**config.mk**
```make
export PLATFORM = ihp-sg13g2
export DESIGN_NAME = result_unloader_flat
export DESIGN_NICKNAME = d
export VERILOG_FILES = /design/src/rtl/result_unloader_if.sv /design/src/rtl/result_unloader.sv /design/src/flat_wrapper.sv
export SDC_FILE = /design/constraint.sdc
export NUM_CORES = 1
export LEC_CHECK = 0
export ABC_AREA = 1
export BUFFER_PORTS_ARGS = -buffer_cell sg13g2_buf_1
export CORE_MARGIN = 24
export CORE_UTILIZATION = 58
export DETAILED_ROUTE_END_ITERATION = 8
export HOLD_SLACK_MARGIN = 0.05
export PLACE_DENSITY = 0.83
export SYNTH_ARGS = -nofsm -noshare
export SYNTH_HDL_FRONTEND = slang
export SYNTH_SLANG_ARGS = --single-unit
```
**constraint.sdc**
```tcl
create_clock -name CLK -period 1.9 [get_ports CLK]
set_input_delay 0.095 -clock CLK [delete_from_list [all_inputs] [get_ports CLK]]
set_output_delay 0.095 -clock CLK [all_outputs]
set_load 0.05 [all_outputs]
```
**src/rtl/result_unloader_if.sv**
```systemverilog
// Result-buffer read port and framed output byte stream of the result unloader.
// master = unloader side, slave = buffer/consumer side.
interface result_unloader_if #(
   parameter int DATA_W = 32,
   parameter int ADDR_W = 4
);
   logic              rd_en;
   logic [ADDR_W-1:0] rd_addr;
   logic [DATA_W-1:0] rd_data;
   logic [7:0]        dout;
   logic [1:0]        ctrl_out;
   logic              dout_valid;
   logic              dout_ready;

   modport master (
      output rd_en, rd_addr, dout, ctrl_out, dout_valid,
      input  rd_data, dout_ready
   );

   modport slave (
      input  rd_en, rd_addr, dout, ctrl_out, dout_valid,
      output rd_data, dout_ready
   );
endinterface

```
**src/rtl/result_unloader.sv**
```systemverilog
// Serialises the result matrix into a framed byte stream (hdr rows, hdr cols, data MSB-first, end).
// First header byte one cycle after done; each element costs 2 + ELEM_BYTES cycles; stalls hold dout while !dout_ready.
module result_unloader #(
   parameter int DATA_W     = 32,
   parameter int ELEM_BYTES = DATA_W / 8,
   parameter int MAX_ELEMS  = 16,
   parameter int ADDR_W     = 4
) (
   input  logic              CLK,
   input  logic              RST_N,
   input  logic              done,
   input  logic [3:0]        res_rows,
   input  logic [3:0]        res_cols,
   result_unloader_if.master bus,
   output logic              busy,
   output logic              err
);
   localparam int BI_W = (ELEM_BYTES > 1) ? $clog2(ELEM_BYTES) : 1;

   typedef enum logic [2:0] {IDLE, HDR_R, HDR_C, FETCH, LOAD, BYTE, END} state_t;

   state_t            state;
   logic [3:0]        cols;
   logic [7:0]        n;
   logic [7:0]        elem_idx;
   logic [BI_W-1:0]   byte_idx;
   logic [DATA_W-1:0] shreg;

   logic              accept;
   logic [DATA_W-1:0] shreg_nxt;
   logic [7:0]        n_prod;
   logic [7:0]        elem_nxt;

   assign accept    = bus.dout_valid && bus.dout_ready;
   assign shreg_nxt = shreg << 8;
   assign n_prod    = {4'h0, res_rows} * {4'h0, res_cols};
   assign elem_nxt  = elem_idx + 8'd1;

   // Outputs are assigned on the transition into the state that presents them,
   // so every registered value is visible exactly while the FSM sits in that state.
   always_ff @(posedge CLK or negedge RST_N) begin
      if (!RST_N) begin
         state          <= IDLE;
         cols           <= '0;
         n              <= '0;
         elem_idx       <= '0;
         byte_idx       <= '0;
         shreg          <= '0;
         busy           <= 1'b0;
         err            <= 1'b0;
         bus.rd_en      <= 1'b0;
         bus.rd_addr    <= '0;
         bus.dout       <= '0;
         bus.ctrl_out   <= '0;
         bus.dout_valid <= 1'b0;
      end else begin
         case (state)
            IDLE: begin
               if (done) begin
                  cols           <= res_cols;
                  n              <= n_prod;
                  elem_idx       <= '0;
                  byte_idx       <= '0;
                  busy           <= 1'b1;
                  bus.dout       <= {4'h0, res_rows};
                  bus.ctrl_out   <= 2'd1;
                  bus.dout_valid <= 1'b1;
                  state          <= HDR_R;
               end
            end
            HDR_R: begin
               if (accept) begin
                  bus.dout <= {4'h0, cols};
                  state    <= HDR_C;
               end
            end
            HDR_C: begin
               if (accept) begin
                  if (n == 8'd0 || n > 8'(MAX_ELEMS)) begin
                     if (n > 8'(MAX_ELEMS)) err <= 1'b1;
                     bus.dout     <= 8'h00;
                     bus.ctrl_out <= 2'd2;
                     state        <= END;
                  end else begin
                     bus.dout_valid <= 1'b0;
                     bus.rd_en      <= 1'b1;
                     bus.rd_addr    <= elem_idx[ADDR_W-1:0];
                     state          <= FETCH;
                  end
               end
            end
            FETCH: begin
               bus.rd_en <= 1'b0;
               state     <= LOAD;
            end
            LOAD: begin
               // rd_data is valid now, one cycle after the FETCH strobe
               shreg          <= bus.rd_data;
               byte_idx       <= '0;
               bus.dout       <= bus.rd_data[DATA_W-1 -: 8];
               bus.ctrl_out   <= 2'd0;
               bus.dout_valid <= 1'b1;
               state          <= BYTE;
            end
            BYTE: begin
               if (accept) begin
                  shreg    <= shreg_nxt;
                  byte_idx <= byte_idx + 1'b1;
                  if (byte_idx == BI_W'(ELEM_BYTES - 1)) begin
                     elem_idx <= elem_nxt;
                     if (elem_idx == n - 8'd1) begin
                        bus.dout     <= 8'h00;
                        bus.ctrl_out <= 2'd2;
                        state        <= END;
                     end else begin
                        bus.dout_valid <= 1'b0;
                        bus.rd_en      <= 1'b1;
                        bus.rd_addr    <= elem_nxt[ADDR_W-1:0];
                        state          <= FETCH;
                     end
                  end else begin
                     bus.dout <= shreg_nxt[DATA_W-1 -: 8];
                  end
               end
            end
            END: begin
               if (accept) begin
                  busy           <= 1'b0;
                  bus.dout_valid <= 1'b0;
                  bus.dout       <= 8'h00;
                  bus.ctrl_out   <= 2'd0;
                  state          <= IDLE;
               end
            end
            default: state <= IDLE;
         endcase
      end
   end
endmodule

```
**src/flat_wrapper.sv**
```systemverilog
// flat-port wrapper written by rule: the top's interface ports become plain ports
module result_unloader_flat 
#(
   parameter int DATA_W     = 32,
   parameter int ELEM_BYTES = DATA_W / 8,
   parameter int MAX_ELEMS  = 16,
   parameter int ADDR_W     = 4
)
  (CLK, RST_N, done, res_rows, res_cols, busy, err, bus_rd_en, bus_rd_addr, bus_dout, bus_ctrl_out, bus_dout_valid, bus_rd_data, bus_dout_ready);
  result_unloader_if #(.DATA_W(DATA_W), .ADDR_W(ADDR_W)) bus_i ();
  input  logic CLK;
  input  logic RST_N;
  input  logic done;
  input  logic [3:0] res_rows;
  input  logic [3:0] res_cols;
  output logic busy;
  output logic err;
  output wire logic [$bits(bus_i.rd_en)-1:0] bus_rd_en;
  output wire logic [$bits(bus_i.rd_addr)-1:0] bus_rd_addr;
  output wire logic [$bits(bus_i.dout)-1:0] bus_dout;
  output wire logic [$bits(bus_i.ctrl_out)-1:0] bus_ctrl_out;
  output wire logic [$bits(bus_i.dout_valid)-1:0] bus_dout_valid;
  input wire logic [$bits(bus_i.rd_data)-1:0] bus_rd_data;
  input wire logic [$bits(bus_i.dout_ready)-1:0] bus_dout_ready;
  assign bus_rd_en = bus_i.rd_en;
  assign bus_rd_addr = bus_i.rd_addr;
  assign bus_dout = bus_i.dout;
  assign bus_ctrl_out = bus_i.ctrl_out;
  assign bus_dout_valid = bus_i.dout_valid;
  assign bus_i.rd_data = bus_rd_data;
  assign bus_i.dout_ready = bus_dout_ready;
  result_unloader #(.DATA_W(DATA_W), .ELEM_BYTES(ELEM_BYTES), .MAX_ELEMS(MAX_ELEMS), .ADDR_W(ADDR_W)) u_core (.CLK(CLK), .RST_N(RST_N), .done(done), .res_rows(res_rows), .res_cols(res_cols), .bus(bus_i), .busy(busy), .err(err));
endmodule
```
==> summary by stage, run 1 <==
Outcome
The run finished, with violations left. The final reports fail on fanout limit.

Finish
The count of placed standard cells in the final layout, fillers left out is approximately 630. The count of inserted antenna diode cells is 0. In the final design database the tool counted approximately 660 nets. From synthesis to final layout, the design area changed by 22.7%. The post-route netlist has 6.87% of its cells at a drive strength greater than 1.

Floorplanning
The design received a total of 0 well taps at floorplan. After floorplanning, the core was divided into 28 placement rows. The region available for standard cell placement spans roughly 0.012 mm2. 62 I/O pins were placed. The starting density of the core is 59.9%.

The die footprint is 0.0247 mm2. The floorplan step set the die width to 157 um. The floorplan step set the die height to 157 um.

Placement
Timing analysis after detailed placement gives a worst setup slack of 0.253 ns. Input and output buffers added on the ports amount to 61. Including well taps, the total number of placed cells is approximately 560. The final weighted congestion of routability-driven global placement is approximately 0.52. The final HPWL from detailed placement is 10.3 mm.

Timing
Once routing completed, OpenROAD measured the worst setup slack at 0.218 ns. For the pin with the worst max-slew slack, the measured transition is a little under 0.4 ns. The headroom to the max-slew limit is 84.6%. Setup violations remaining at the end of the flow were counted as 0. The worst setup skew after layout is between 0.007 and 0.008 ns. After layout, the minimum clock period comes to 1.68 ns. The number of hold violations in the final report came to 0. Adding up every negative setup slack in the final design gives 0 ns. The max-fanout violation count is 1.

The max-slew violation count came to 0. After layout, the worst path uses 88.5% of the clock period. Setup repair after global routing left no endpoint under its margin.

Based on the critical path, the design can be clocked at up to 595 MHz.

Routing
The DRC violation count after routing is 0. The count of nets left with antenna violations once routing finished came out at 0. The total wire length after detailed routing is 14.7 mm.

The first-pass detailed-route iteration total is 5. The average routed wire per standard cell is around 24 um. The via count is approximately 3700. The initial detailed-routing violation count is approximately 220. After detailed routing, the number of vias per cell comes to 5.99.

Clocking
CTS placed an instance of sg13g2_buf_4 at the clock tree root. The maximum number of buffers from clock root to sink is 2. The total clock buffers created by CTS is 17. The TritonCTS clock tree is done.

The clock-pin slew reported for the worst setup and hold paths after clock tree synthesis is around 0.03 ns. For the worst-skew pair, the clock arrives at the later sink with an insertion delay of between 0.3 and 0.4 ns. The clock tree synthesis step divided the H-tree into 4 levels. The number of buffers inserted to repair setup after CTS is 0.

The TritonCTS sink count is 67.

Critical path
The signal on the critical path passes through nor2_2, nand2_2, nor2_2, nand2b_2, nor2_2, nand2_1, o21ai_1, nor4_2, a21o_2, o21ai_1, buf_1, nand2_1, o21ai_1. The required time of the critical path is 2.11 ns. The element type at the critical path start is a flop.

In this design, the stage delay of the slowest critical-path cell is approximately 0.23 ns. At the worst endpoint, the arrival time is 1.89 ns. The worst-path cell with the longest stage delay is sg13g2_o21ai_1. Together, buffers and inverters on the worst path number 1.

In this design, the largest share of critical-path delay is due to simple AND/OR/NAND/NOR gates. STA classifies the critical path endpoint as a flop. The type of the setup path with the least slack is flop to flop. The peak fanout along the critical path is 8.

Yosys
Counting every net in the synthesized netlist gives 528. The synthesized netlist contains 29 unique library cells. In this run the cell area of the synthesized design comes to 0.00691 mm2. The part of the Yosys area used for sequential elements is roughly 48%. Among all flip-flop cells after synthesis, the most frequent one is sg13g2_dfrbpq_1. The count of warnings emitted by yosys is 1. Counting every instance in the synthesized netlist gives around 480. Counting flops and latches in the post-synthesis netlist gives between 60 and 70. The synthesized area per cell is 14.3 um2.

Hold path
The worst min-delay path class is input pin to flop.

Power
The analysis attributes to cell leakage a power of 0.247 uW. For this design the ratio of total power to cell area is 369 mW/mm2. The worst IR drop on VDD is ~3700 uV. The combinational fraction of design power is 6.0%. Cell internal power was estimated by the tool at 2620 uW.

In this run the power spent charging and discharging nets is 504 uW. The fraction of power consumed by the clock network is 34.0%. The switching share of power is 16.1%. The design draws 3130 uW. Sequential cells account for 60.0% of the total power.

GRT
Global routing consumed, over all layers together, roughly 8.3% of the routing resources. The global-route wire length before repair is 23.1 mm. The number of antenna violations at the first check in global routing was 0. The number of global-route vias before repair came to 3685. The final global-route overflow total is 0. The maximum number of pins on one net before global-route repair is 17.

Job
The max-capacitance violation count is 0.
-- cells in the mapped netlist, drive strengths merged, types with 6 or more instances --
cell type,number,area share [%]
xnor2,16,3.4
dfrbpq,67,48
nand2,95,10
nor2b,11,1.4
nor2,43,4.9
nand2b,24,3.3
nor3,13,1.7
o21ai,66,8.7
inv,63,5.0
mux2,6,1.6
a22oi,9,1.4
a21oi,24,3.4
buf,14,2.1
nand3,19,2.5
-- cell families after synthesis --
family | count (synthesis) | synth area share [%]
xor gates and xnor gates | 19 | 3.99
buffers and inverters | 77 | 7.15
and+or+nand+nor | 211 | 25.3
AOI/OAI and AO/OA | 104 | 14.5
muxes | 6 | 1.58
DFF | 67 | 47.5
-- worst paths after layout --
kind | startpoint | slack [ns] | to | cells past startpoint
worst max-delay path | u_core.n[1]$_DFFE_PN0P_ | 0.22 | u_core.bus.dout[7]$_DFFE_PN0P_ | 13
worst min-delay path | bus_rd_data[24] | 0.12 | u_core.bus.dout[0]$_DFFE_PN0P_ | 5
max in group asynchronous | RST_N | 0.87 | u_core.busy$_DFFE_PN0P_ | 5
worst min register to register | u_core.bus.rd_addr[0]$_DFFE_PN0P_ | 0.29 | u_core.bus.rd_addr[0]$_DFFE_PN0P_ | 2
worst max register to register | u_core.n[1]$_DFFE_PN0P_ | 0.22 | u_core.bus.dout[7]$_DFFE_PN0P_ | 13
min in group asynchronous | RST_N | 0.41 | u_core.cols[1]$_DFFE_PN0P_ | 2
-- worst min-delay path, cell delays in order --
cell and delay, ns:
sg13g2_buf_1 0.07, sg13g2_nand2_1 0.06, sg13g2_o21ai_1 0.04, sg13g2_a221oi_1 0.05, sg13g2_o21ai_1 0.08
-- timing repair --
action,4_1_cts,5_1_grt
hold buffers,36,1
gates resized for setup,0,0
endpoints found under the hold margin,36,1
-- cells in the final DEF (no fill, tap or decap), types with 9 or more instances in the layout --
master / count
sg13g2_a21oi_1: 21
sg13g2_nand3_1: 19
sg13g2_nor2b_1: 11
sg13g2_dfrbpq_1: 67
sg13g2_a22oi_1: 9
sg13g2_nand2b_1: 22
sg13g2_o21ai_1: 66
sg13g2_xnor2_1: 16
sg13g2_nand2_1: 87
sg13g2_nor3_1: 13
sg13g2_buf_8: 16
sg13g2_nor2_1: 36
sg13g2_buf_1: 87
sg13g2_inv_1: 74
sg13g2_dlygate4sd3_1: 37
-- power by group through the flow --
stage,Combinational (uW),Sequential (uW),Clock [uW]
finish,189,1870,1060
global route,207,1870,1150
CTS,183,1870,1070
detailed placement,138,1890,0
global placement,134,1890,0
floorplan,78.0,1890,0
-- per-layer routing --
metal   routed length (um)  up-vias  share of wire, %  GRT usage (%)
Metal3                5690      178                39           11.8
Metal2                7970     1670                54           22.2
Metal4                1060        6               7.2          0.616
Metal5                   9        -             0.061              0
Metal1                   -     1895                 -              -
-- per-stage QoR --
| stage | hold WS (ns) | utilization [%] | instance area (um2) |
|---|---|---|---|
| after CTS | 0.0501 | 73.4 | 8460 |
| after global placement | 0.264 | 64.3 | 7410 |
| final | 0.124 | 73.5 | 8480 |
| after detailed placement | 0.268 | 64.3 | 7410 |
| after global routing | 0.100 | 73.5 | 8480 |
| after floorplan | 0.192 | - | 6910 |
-- state kept, by name, summed over array words and instances (netlist names), 2 cells and up --
| name | cells |
|---|---|
| u_core.bus.ctrl_out | 2 |
| u_core.bus.dout | 8 |
| u_core.bus.rd_addr | 4 |
| u_core.byte_idx | 2 |
| u_core.cols | 4 |
| u_core.elem_idx | 8 |
| u_core.n | 8 |
| u_core.shreg | 24 |
| u_core.state | 3 |
-- final cells by class --
type / instances / area, um2
clock buffers: 17 / 392
clock inverters: 13 / 70.8
fillers: 519 / 3060
inverters: 63 / 347
multi-input cells: 340 / 3130
flip-flops and latches: 67 / 3280
repair buffers: 126 / 1250
Note: power is estimated with default switching activity, not from simulation.
==> run 2: changes to the inputs <==
Settings changed: RECOVER_POWER from default to 50.
==> run 2 against run 1 <==
The flow still finishes with violations (fanout limit). Maximum frequency is 0.24% higher. Worst hold slack lost 0.00066 ns. Utilization barely moved. Non-clock buffer count stayed put. Cell count did not move. Cell area about the same. Register-to-register slack about the same. Sequential share of layout area about the same. Clock power about the same. Combinational power barely moved.
==> summary by stage, run 2 (synthesis gave the netlist of run 1 again) <==
Outcome
The flow ran to the end, but the final reports show violations. The final reports fail on fanout limit.

Power
The worst IR drop on VDD is 3680 uV. The power density over the cells is 369 mW/mm2. The standby leakage power is 0.247 uW. The combinational fraction of design power is 6.0%. The switching power total is 504 uW. The share of total power dissipated in the clock network is between 30% and 40%. The switching share of power is 16.1%. Registers are responsible for 59.9% of the overall power.

The internal power consumption is 2620 uW.

Finish
The register with the most flip-flops in the final layout is u_core.shreg. Across the whole layout, storage elements account for 0.00328 mm2. In the final layout, the multi-input gates occupy 0.00313 mm2. The library cell used most frequently in the layout, excluding fill and tap cells, is sg13g2_buf_1. After routing the design area is between 0.008 and 0.009 mm2. The net total in the final layout is between 600 and 700. Cells with a size suffix above 1 make up 6.71% of the layout. The repair_antennas step left the layout with diodes totalling 0. Fill cells in the final layout number 518. The area added between synthesis and finish is 22.7%. In the layout the commonest cells are 88 x sg13g2_buf_1, 87 x sg13g2_nand2_1, 74 x sg13g2_inv_1, 67 x sg13g2_dfrbpq_1, 66 x sg13g2_o21ai_1. The flip-flop count of the largest register after layout is 24.

Clocking
After clock tree synthesis, the clock-pin slew on the worst setup and hold paths is 0.03 ns. Clock tree synthesis inserted a total of 17 buffers. The clock reaches the later pin of the worst-skew pair after 0.34 ns. The clock passes through at most 2 buffers. TritonCTS built the clock tree. The H-tree depth is 4. Post-CTS timing repair inserted 0 buffers for setup.

Clock tree synthesis selected as its root buffer the cell sg13g2_buf_4. The post-cts hold buffer count is 36. The post-cts resize count is 0. The TritonCTS sink count is 67.

Floorplanning
The top-level port count is 62. The starting density of the core is 59.9%. The core region is 0.0115 mm2. The die footprint is 0.0247 mm2.

Measured along the x axis, the die boundary spans 157 um. Tap insertion was completed with 0 tapcells. The total number of placement rows is 28. In this run the vertical extent of the chip is 157 um.

Timing
The max-slew violation count is 0. For the final database, setup skew stands at between 0.007 and 0.008 ns. The number of hold violations in the final report is 0.

The max-fanout violation count came to 1. Setup repair after global routing left no endpoint under its margin. The worst pin sits at a relative slew slack of 84.6%. The setup violation total in the final timing report is 0.

The summed negative setup slack over all endpoints is 0 ns. Hold timing on the final database bottoms out at a slack of 0.124 ns. The share of the cycle needed by the critical path after routing is 88.3%. For the pin with the worst max-slew slack, the measured transition is approximately 0.39 ns. The maximum achievable frequency is between 500 and 600 MHz. The final critical-path required period is 1.68 ns.

Critical path
The element type at the critical path start is a flop. By startpoint and endpoint, the worst setup path is classified as flop to flop. Data arrives at the worst endpoint at around 1.9 ns. Traced cell by cell, the critical path runs through nor2_2, nand2_2, nor2_2, nand2b_2, nor2_2, nand2_1, o21ai_1, nor4_2, a21o_2, o21ai_1, buf_1, nand2_1, o21ai_1. The worst setup path is captured at a flop. In this run the worst path has a maximum fanout of 8.

STA puts the critical path data required time at 2.11 ns. The maximum single-stage delay on the critical path is 0.23 ns. The slowest stage of the critical path is the sg13g2_o21ai_1 cell.

Routing
The DRC violation count after routing is 0. The routed design uses 5.70 mm of Metal3 wire. The average routed wire per standard cell is 23.5 um. The first-pass detailed-route iteration total is 5. After detailed routing, the Metal4 layer carries 1.10 mm of wire. The number of nets still failing antenna checks after routing is 0. The total wire length after detailed routing is 14.7 mm. After detailed routing, the number of vias per cell comes to 5.97. The initial detailed-routing violation count is 220. For this block, wires on Metal2 add up to between 7 and 8 mm. Summing over every cut layer, the via total after detailed routing is 3740.

Placement
The count of buffers from port buffering is ~60. In this run the cell area measured after placement is 0.00741 mm2. The wire-length estimate of the detail-placed layout is 10.3 mm. The final weighted congestion of routability-driven global placement is about 0.52.

GRT
The first global-routing pass estimated roughly 23 mm of wire. The maximum number of pins on one net before global-route repair is 17. The total overflow left after global routing is 0. The number of antenna violations at the first check in global routing is 0. Across every metal layer, demand over resource in global routing totals 8.34%. The number of global-route vias before repair is approximately 3700.

Hold path
The worst min-delay path class is input pin to flop.

Job
The max-capacitance violation count is 0.
==> run 2: cell count changes in the layout (fill, tap and decap cells not counted) <==
cell          before  now
sg13g2_buf_1      87   88
sg13g2_buf_2       2    1
==> run 2: area by class of cell <==
class | instances | area share (%)
Sequential cell | 67 | 38.7
Timing Repair Buffer | 126 | 14.8
Clock buffer | 17 | 4.62
Clock inverter | 13 | 0.835
Inverter | 63 | 4.09
Multi-Input combinational cell | 340 | 37.0
==> run 2: path summary, 6_finish.rpt <==
kind | startpoint | to | slack [ns] | cells after the start
min in group asynchronous | RST_N | u_core.cols[1]$_DFFE_PN0P_ | 0.40 | 2
hold reg to reg | u_core.bus.rd_addr[0]$_DFFE_PN0P_ | u_core.bus.rd_addr[0]$_DFFE_PN0P_ | 0.29 | 2
hold / removal | bus_rd_data[24] | u_core.bus.dout[0]$_DFFE_PN0P_ | 0.12 | 5
setup reg to reg | u_core.n[1]$_DFFE_PN0P_ | u_core.bus.dout[7]$_DFFE_PN0P_ | 0.22 | 13
max in group asynchronous | RST_N | u_core.busy$_DFFE_PN0P_ | 0.80 | 5
setup / recovery | u_core.n[1]$_DFFE_PN0P_ | u_core.bus.dout[7]$_DFFE_PN0P_ | 0.22 | 13
==> run 2: worst max-delay path: cells and delay by family, from the launching register on <==
family          cells  cell delay, ns
buf+inv             1            0.21
flops               1            0.20
simple gates        8            0.64
compound gates      4            0.49
==> run 2: layer usage <==
layer | track usage [%] | part of all wire [%] | vias to the layer above
Metal3 | 11.8 | 39 | 176
Metal5 | 0 | 0.061 | -
Metal4 | 0.616 | 7.5 | 6
Metal2 | 22.2 | 54 | 1663
Metal1 | - | - | 1895
==> run 2: power groups by stage <==
stage / combinational [uW] / clock (uW) / sequential (uW)
after global routing: 207 / 1150 / 1870
after detailed placement: 138 / 0 / 1890
after CTS: 183 / 1070 / 1870
after global placement: 134 / 0 / 1890
final: 189 / 1060 / 1870
after floorplan: 78.0 / 0 / 1890
==> run 2: metrics by stage <==
step                std cells  setup WS [ns]  util [%]  power (uW)
CTS                       625          0.213      73.4        3130
global route              626         0.0663      73.5        3230
global placement          559          0.390      64.3        2030
detailed placement        559          0.253      64.3        2030
finish                    626          0.222      73.5        3130
floorplan                 484          0.555         -        1970
==> run 3: changes to the inputs <==
Settings changed: ABC_CLOCK_PERIOD_IN_PS from default to 1900, CTS_BUF_LIST from default to sg13g2_buf_16.
==> run 3 against run 2 <==
The run still ends with fanout limit unresolved. Routed wire length shrank 10%. Utilization down 1.4 points. Power is 23% higher. Non-clock buffer count is 33 lower. Setup slack lost 0.014 ns. Maximum frequency decreased by 0.80%. Count of clock-buffer cells in the layout is the same. Cell count fell by 5.3%. Clock power increased by 71%. Critical path depth is the same.
==> summary by stage, run 3 (synthesis gave the netlist of run 1 again) <==
Routing
The average routed wire per standard cell is 22.3 um. The detail route stage leaves a number of antenna-violating nets equal to 0. The routed design has 13.2 mm of wire. The via density per instance is 5.89. After the first detailed-routing iteration, the DRC count stood at 188. The DRC violation count after routing is 0.

The first detailed-routing pass ran for 5 iterations. The routed layout has 3491 vias.

Timing
In the post-route analysis, the smallest setup slack over all paths is 0.209 ns. The setup violation total in the final timing report is 0. The share of the cycle needed by the critical path after routing is 89.0%. Subtracting the final worst setup slack from the clock period gives between 1.5 and 2 ns.

Clock skew on the completed layout was measured at 0.00415 ns. Setup repair after global routing left no endpoint under its margin. At the pin with the least slew margin, the transition time is 0.354 ns. The number of hold violations in the final report is 0. Timing would allow up to 591 MHz. The max-fanout violation count came to 1.

The max-slew violation count is 0. The summed negative setup slack over all endpoints is 0 ns. In this run the tightest slew margin relative to its limit is between 80% and 90%.

GRT
The maximum number of pins on one net before global-route repair is 17. The first global-routing pass estimated 20.9 mm of wire. The number of global-route vias before repair is 3393. The final global-route overflow total is 0.

The global router's overall resource usage is 7.52%. The number of antenna violations at the first check in global routing is 0.

Outcome
The final reports fail on fanout limit. The flow ran to the end, but the final reports show violations.

Critical path
The endpoint type of the worst setup path is a flop. The register-to-register setup slack is about 0.21 ns. The worst setup path is launched from a flop. Data arrives at the worst endpoint at 1.77 ns. STA puts the critical path data required time at 1.98 ns. The critical path is of the flop to flop type. In this run the worst path has a maximum fanout of 8.

Finish
From synthesis to final layout, the design area changed by 20.4%. The register with the most flip-flops in the layout has 24 of them. The register with the highest flop count is u_core.shreg. The library cells used most frequently in the layout, excluding fill and tap cells, are 88 x sg13g2_buf_1, 87 x sg13g2_nand2_1, 74 x sg13g2_inv_1, 67 x sg13g2_dfrbpq_1, 66 x sg13g2_o21ai_1. Cells with a size suffix above 1 make up under 10% of the layout.

The number of antenna diodes in the final layout is 0. The most common cell after layout, fill and taps aside is sg13g2_buf_1. In the final design database the tool counted 626 nets.

Floorplanning
The number of well taps is 0. The core region is 0.0115 mm2. In this run the core area contains 28 standard-cell rows. The height of the die is 157 um. The initial utilization of the core area, before any placement, comes to between 50% and 60%.

The horizontal die dimension is 157 um. The die footprint is between 0.02 and 0.025 mm2. During I/O placement, the number of pins put on the boundary was between 60 and 70.

Power
The switching power total is just under 600 uW. Across the VDD grid, the largest voltage drop is 10400 uV. Per report_power, the clock group accounts for 47.3% of the total.

The combinational fraction of design power is 3.8%. The power density over the cells is 461 mW/mm2. The standby leakage power is 0.255 uW. The internal power consumption is approximately 3200 uW. In this run switching power makes up 15.4% of total power. The fraction of power consumed by sequential logic is 49.0%.

Clocking
TritonCTS built the clock tree. The clock-pin slew reported for the worst setup and hold paths after clock tree synthesis is around 0.020 ns. Clock tree synthesis selected as its root buffer the cell sg13g2_buf_16. Counting the buffers created by CTS gives 17. The clock reaches the later pin of the worst-skew pair after around 0.21 ns. The post-cts hold buffer count is 4. The H-tree depth is 4. The number of buffers inserted to repair setup after CTS is 0. In this run, post-CTS repair resized a total of 0 instances.

The TritonCTS sink count is 67. The longest clock path from root to sink contains 2 buffers.

Job
Max-cap violations in this run came to 0.

Placement
The count of buffers from port buffering is 61. OpenSTA, run right after detailed placement, puts the worst setup slack at 0.253 ns. At the end of routability-driven placement, the weighted congestion stood at approximately 0.52. Once detailed placement completed, the half-perimeter wirelength came to 10.3 mm.

Hold path
The worst min-delay path class is input pin to flop.
## run 3: worst max-delay path: stages, from the launching register on
cell	delay [ns]
sg13g2_dfrbpq_1	0.20
sg13g2_nor2_2	0.09
sg13g2_nand2_2	0.08
sg13g2_nor2_2	0.07
sg13g2_nand2b_2	0.09
sg13g2_nor2_2	0.08
sg13g2_nand2_1	0.08
sg13g2_o21ai_1	0.08
sg13g2_nor4_2	0.08
sg13g2_a21o_2	0.14
sg13g2_o21ai_1	0.23
sg13g2_buf_1	0.21
sg13g2_nand2_1	0.08
sg13g2_o21ai_1	0.04
## run 3: final timing paths
kind | to | startpoint | depth (start not counted)
worst max-delay path | u_core.bus.dout[5]$_DFFE_PN0P_ | u_core.n[1]$_DFFE_PN0P_ | 13
worst min-delay path | u_core.shreg[4]$_DFFE_PN0P_ | bus_rd_data[4] | 3
worst max register to register | u_core.bus.dout[5]$_DFFE_PN0P_ | u_core.n[1]$_DFFE_PN0P_ | 13
worst min register to register | u_core.bus.rd_addr[0]$_DFFE_PN0P_ | u_core.bus.rd_addr[0]$_DFFE_PN0P_ | 2
max in group asynchronous | u_core.busy$_DFFE_PN0P_ | RST_N | 4
min in group asynchronous | u_core.cols[1]$_DFFE_PN0P_ | RST_N | 1
## run 3: layout make-up
cell class                      count  area, um2
Multi-Input combinational cell    340       3130
Clock buffer                       17        771
Timing Repair Buffer               93        713
Inverter                           63        347
Clock inverter                     13       70.8
Fill cell                         538       3220
Sequential cell                    67       3280
## run 3: metal layers
layer | track usage (%) | vias to the layer above | wire length (um)
Metal1 | - | 1826 | -
Metal2 | 19.9 | 1550 | 7280
Metal3 | 11.1 | 108 | 5350
Metal4 | 0.131 | 7 | 530
Metal5 | 0 | - | 30
## run 3: per-stage QoR
step	util (%)	hold WS [ns]	std cells	cell area (um2)	power, uW
finish	72.1	0.0649	593	8320	3840
global route	72.1	0.0503	593	8320	3940
CTS	72.1	0.0502	593	8320	3850
detailed placement	64.3	0.268	559	7410	2030
global placement	64.3	0.264	559	7410	2030
floorplan	-	0.192	484	6910	1970
## run 3: power groups by stage
stage	combinational, uW	clock [uW]	sequential [uW]
6_report	144	1810	1880
5_1_grt	161	1900	1880
4_1_cts	144	1830	1880
3_5_place_dp	138	0	1890
3_3_place_gp	134	0	1890
2_1_floorplan	78.0	0	1890
